### src/rtl/unified_mem_arbiter.sv
// Two-port (fetch read-only, data read/write) arbiter sharing one fixed-latency backing memory.
// Optional fetch starvation guard enabled by defining ARB_STARVE_GUARD_EN.
module unified_mem_arbiter #(
  parameter int unsigned LAT          = 2,
  parameter int unsigned WIDTH        = 16,
  parameter int unsigned STARVE_LIMIT = 4
) (
  input  logic             clk,
  input  logic             rst,
  input  logic             if_req,
  input  logic [WIDTH-1:0] if_addr,
  output logic [WIDTH-1:0] if_rdata,
  output logic             if_done,
  output logic             if_stall,
  input  logic             d_req,
  input  logic             d_wr,
  input  logic [WIDTH-1:0] d_addr,
  input  logic [WIDTH-1:0] d_wdata,
  output logic [WIDTH-1:0] d_rdata,
  output logic             d_done,
  output logic             d_stall,
  output logic             m_en,
  output logic             m_wr,
  output logic [WIDTH-1:0] m_addr,
  output logic [WIDTH-1:0] m_wdata,
  input  logic [WIDTH-1:0] m_rdata
);

  if (LAT < 1 || LAT > 15) begin : g_bad_lat
    $error("LAT must be in 1..15");
  end
  if (STARVE_LIMIT < 1 || STARVE_LIMIT > 7) begin : g_bad_limit
    $error("STARVE_LIMIT must be in 1..7");
  end

  typedef enum logic [1:0] {IDLE, ISSUE, WAIT, RESP} state_e;

  state_e           state_q, state_d;
  logic             owner_q, owner_d;
  logic             wr_q, wr_d;
  logic [WIDTH-1:0] addr_q, addr_d;
  logic [WIDTH-1:0] wdata_q, wdata_d;
  logic [3:0]       cnt_q, cnt_d;
  logic [WIDTH-1:0] if_rdata_q, if_rdata_d;
  logic [WIDTH-1:0] d_rdata_q, d_rdata_d;
  logic             pick_data;

`ifdef ARB_STARVE_GUARD_EN
  logic [2:0]       starve_q, starve_d;
`endif

  always_comb begin
    state_d    = state_q;
    owner_d    = owner_q;
    wr_d       = wr_q;
    addr_d     = addr_q;
    wdata_d    = wdata_q;
    cnt_d      = cnt_q;
    if_rdata_d = if_rdata_q;
    d_rdata_d  = d_rdata_q;
    pick_data  = d_req;
`ifdef ARB_STARVE_GUARD_EN
    starve_d   = starve_q;
`endif

    unique case (state_q)
      IDLE: begin
        if (if_req || d_req) begin
`ifdef ARB_STARVE_GUARD_EN
          // Fetch takes one tie after losing STARVE_LIMIT grants in a row.
          if (if_req && d_req && (32'(starve_q) >= STARVE_LIMIT)) begin
            pick_data = 1'b0;
          end
          if (!pick_data) begin
            starve_d = '0;
          end else if (if_req) begin
            starve_d = starve_q + 3'd1;
          end
`endif
          owner_d = pick_data;
          addr_d  = pick_data ? d_addr : if_addr;
          wr_d    = pick_data & d_wr;
          wdata_d = pick_data ? d_wdata : wdata_q;
          state_d = ISSUE;
        end
      end
      ISSUE: begin
        cnt_d   = 4'(LAT);
        state_d = WAIT;
      end
      WAIT: begin
        cnt_d = cnt_q - 4'd1;
        if (cnt_q == 4'd1) begin
          if (!wr_q) begin
            if (owner_q) d_rdata_d  = m_rdata;
            else         if_rdata_d = m_rdata;
          end
          state_d = RESP;
        end
      end
      RESP: begin
        state_d = IDLE;
      end
      default: state_d = IDLE;
    endcase
  end

  always_ff @(posedge clk or negedge rst) begin
    if (!rst) begin
      state_q    <= IDLE;
      owner_q    <= 1'b0;
      wr_q       <= 1'b0;
      addr_q     <= '0;
      wdata_q    <= '0;
      cnt_q      <= '0;
      if_rdata_q <= '0;
      d_rdata_q  <= '0;
    end else begin
      state_q    <= state_d;
      owner_q    <= owner_d;
      wr_q       <= wr_d;
      addr_q     <= addr_d;
      wdata_q    <= wdata_d;
      cnt_q      <= cnt_d;
      if_rdata_q <= if_rdata_d;
      d_rdata_q  <= d_rdata_d;
    end
  end

`ifdef ARB_STARVE_GUARD_EN
  always_ff @(posedge clk or negedge rst) begin
    if (!rst) starve_q <= '0;
    else      starve_q <= starve_d;
  end
`endif

  assign m_en     = (state_q == ISSUE);
  assign m_wr     = m_en & wr_q;
  assign m_addr   = addr_q;
  assign m_wdata  = wdata_q;
  assign if_done  = (state_q == RESP) & ~owner_q;
  assign d_done   = (state_q == RESP) & owner_q;
  assign if_rdata = if_rdata_q;
  assign d_rdata  = d_rdata_q;
  assign if_stall = if_req & ~if_done;
  assign d_stall  = d_req & ~d_done;

endmodule

### config.mk
export PLATFORM = asap7
export DESIGN_NAME = unified_mem_arbiter
export DESIGN_NICKNAME = d
export VERILOG_FILES = /design/src/rtl/unified_mem_arbiter.sv
export SDC_FILE = /design/constraint.sdc
export NUM_CORES = 1
export LEC_CHECK = 0
export BUFFER_PORTS_ARGS = -buffer_cell BUFx4_ASAP7_75t_R
export CAP_MARGIN = 5
export CORE_UTILIZATION = 52
export CORNER = TC
export DETAILED_ROUTE_END_ITERATION = 8
export GPL_TIMING_DRIVEN = 1
export PLACE_DENSITY = 0.82
export RECOVER_POWER = 50
export SETUP_SLACK_MARGIN = 15.0
export SYNTH_ARGS = -nofsm -noshare
export SYNTH_HDL_FRONTEND = slang
export SYNTH_SLANG_ARGS = --single-unit
### constraint.sdc
# times in ps, capacitances in fF
create_clock -name clk -period 340 [get_ports clk]
set_input_delay 17 -clock clk [delete_from_list [all_inputs] [get_ports clk]]
set_output_delay 17 -clock clk [all_outputs]
set_load 5 [all_outputs]
==> flow_summary.ini <==
[synthesis]
ys_top_cells_by_count = INVx1, DFFASRHQNx1, AND4x1
ys_seq_elements = 72
netlist_instances = 366
seq_area_frac_synth = 0.528
syn_area_um2 = 51.7
yosysWarnings = 1
synth_largest_area_cell = DFFASRHQNx1
synth_top_area_frac = 0.528
synth_ff_type = DFFASRHQNx1
ys_types = 27
synth_area_leaders = DFFASRHQNx1, INVx1, AND4x1
yosysMostFrequentCell = INVx1
synthArstFlopShare = 1.00
syn_area_per_cell_um2 = 0.141

[pwr]
internal_power_w = 0.000879
swShare = 0.421
clockPowerShare = 0.102
ir_worst_vdd_v = 0.00680
netSwitchingPower_w = 0.000640
leakagePower_nw = 58.4
p_seq_frac = 0.328
finalPower_w = 0.00152
pwr-share-comb = 0.569
p_per_area_nw_per_um2 = 19700

[timing]
fmax_mhz = 3200
finalCriticalPeriod_ps = 313
drv_slew = 0
fin_crit_sh = 0.919
rsz0062_at_grt = yes
finalSetupViolCount = 0
fin_skew_ps = 5.96
fin_ws_ps = 27.5
worst_pin_slew_ps = 313
hold_viol_final = 0
relSlewSlack = 0.0221
setup_tns_ps = 0

[drt]
wl_per_cell_um = 1.64
ant_nets = 0
vias = 4389
avgViaCountPerCell = 6.00
drtPass1Iterations = 2
drt-total-wl_um = 1200
drtIter0Drc = 138
drc = 0

[layout]
fin_area_um2 = 77.1
fin_nets = 724
area_growth_syn_to_layout_pct = 49.3
finish.utilization = 0.799
drive_gt1_frac = 0.457
antennaDiodeCount = 0

[clock_network]
clk_pin_slew_ps = 38
cts_root_buffer = BUFx2
h-tree-depth = 3
tritoncts = built
cts_inserted_buffers = 9
cts.sinks = 72
clock_path_buffers = 2
clk_latency_ps = 62

[global_route]
grt_pass1_vias = 4309
grt_max_degree = 71
grt_first_pass_wirelength_um = 1910
grt_overflow = 0
grt_use_total = 0.106

[place]
portBuffers = 138
dp_hpwl_um = 840
pre_cts_ws_ps = 34.8
postPlaceCellArea_um2 = 69.3
routabilityCongestion = 0.559

[die]
io_pins = 139
die_h_um = 12.0
die_area_um2 = 143
core_um2 = 96.6
fp.dieW_um = 12.0
start_util = 0.535
rows = 36

[critical_path]
cp-start-kind = flip-flop
reg2reg_from = cnt_q[1]$_DFFE_PN0P_
cp-end-kind = flip-flop
crit_required_ps = 384
ff2ff_path_depth = 4
crit_fanout = 23
arrival_ps = 357
path_class = flip-flop to flip-flop
crit_path_start = cnt_q[1]$_DFFE_PN0P_

[hold_path]
hold_class = input port to flip-flop
holdPathStages = 4
holdCritStartpoint = m_rdata[1]

[job]
drv_cap = 0

[outcome]
outcome = finished clean
## worst max-delay path, cell delays in order, from the launching register on
cell and delay (ps):
DFFASRHQNx1 83, AND2x4 32, AND5x2 54, NAND3x1 81
AO21x2 41
## layout make-up
| type | count | area (µm²) |
|---|---|---|
| tie cells | 72 | 3.15 |
| flip-flops and latches | 72 | 27.3 |
| inverters | 91 | 3.99 |
| well taps | 72 | 2.10 |
| clock inverters | 3 | 0.262 |
| multi-input cells | 178 | 18.1 |
| clock buffers | 12 | 1.27 |
| fillers | 454 | 19.4 |
| repair buffers | 231 | 21.0 |
## sequential cells by signal (all words and copies together), names as in the netlist
signal / flops
d_rdata: 16
if_rdata: 16
m_addr: 16
m_wdata: 16
cnt_q: 4
state_q: 2
owner_q: 1
wr_q: 1
## final timing paths
path                                           end  slack [ps]
min reg2reg                 m_addr[13]$_DFFE_PN0P_          55
min                        if_rdata[1]$_DFFE_PN0P_           6
max                        d_rdata[12]$_DFFE_PN0P_          27
max reg2reg                d_rdata[12]$_DFFE_PN0P_          27
min in group asynchronous   m_addr[11]$_DFFE_PN0P_          43
max in group asynchronous    m_addr[3]$_DFFE_PN0P_         193
## power by group through the flow
stage | clock, W | combinational [W] | sequential [W]
after floorplan | 0 | 0.000587 | 0.000491
after global placement | 0 | 0.000826 | 0.000504
after detailed placement | 0 | 0.000835 | 0.000506
after CTS | 0.000157 | 0.000865 | 0.000497
after global routing | 0.000164 | 0.000895 | 0.000506
final | 0.000156 | 0.000864 | 0.000499
## routing by layer
layer,vias up,track usage,wire length [µm]
M7,-,0,0
M6,0,0,0
M5,0,0.0488,90
M4,97,0.0431,140
M3,347,0.229,612
M2,2259,0.198,358
M1,1686,-,-
## what timing repair did
item / 4_1_cts / 5_1_grt
hold buffers: 87 / 0
gates resized for setup: 0 / 0
setup endpoints to repair: 0 / 1
setup buffers: 0 / 0
hold endpoints to repair: 138 / 0
## logic make-up (layout without fill, tap and decap cells)
group | after synthesis | after routing | synth area share
xor+xnor | 1 | 1 | 0.00310
compound gates | 92 | 92 | 0.185
other cells | 1 | 72 | 0.000847
simple gates | 85 | 85 | 0.162
buf+inv | 115 | 337 | 0.120
flops | 72 | 72 | 0.528
## layout by cell type (no fill, tap or decap), types with 3 or more instances in the layout
cell,netlist,routed
BUFx3,2,4
AO21x2,29,29
INVx1,90,90
AO21x1,24,24
OR3x1,4,4
AND2x2,3,3
BUFx10,0,3
AOI21x1,17,17
BUFx2,15,98
NAND2x1,17,17
DFFASRHQNx1,72,72
BUFx4,0,137
TIEHIx1,1,72
AND3x1,4,4
NOR2x1,17,17
AND4x1,34,34
OA211x2,16,16
## metrics by stage
stage,instances,hold WS [ps]
after floorplan,437,-4.16
after global placement,629,49.2
after detailed placement,629,49.4
after CTS,731,5.24
after global routing,731,1.79
final,731,6.28
Power figures use the tool's default switching activity.
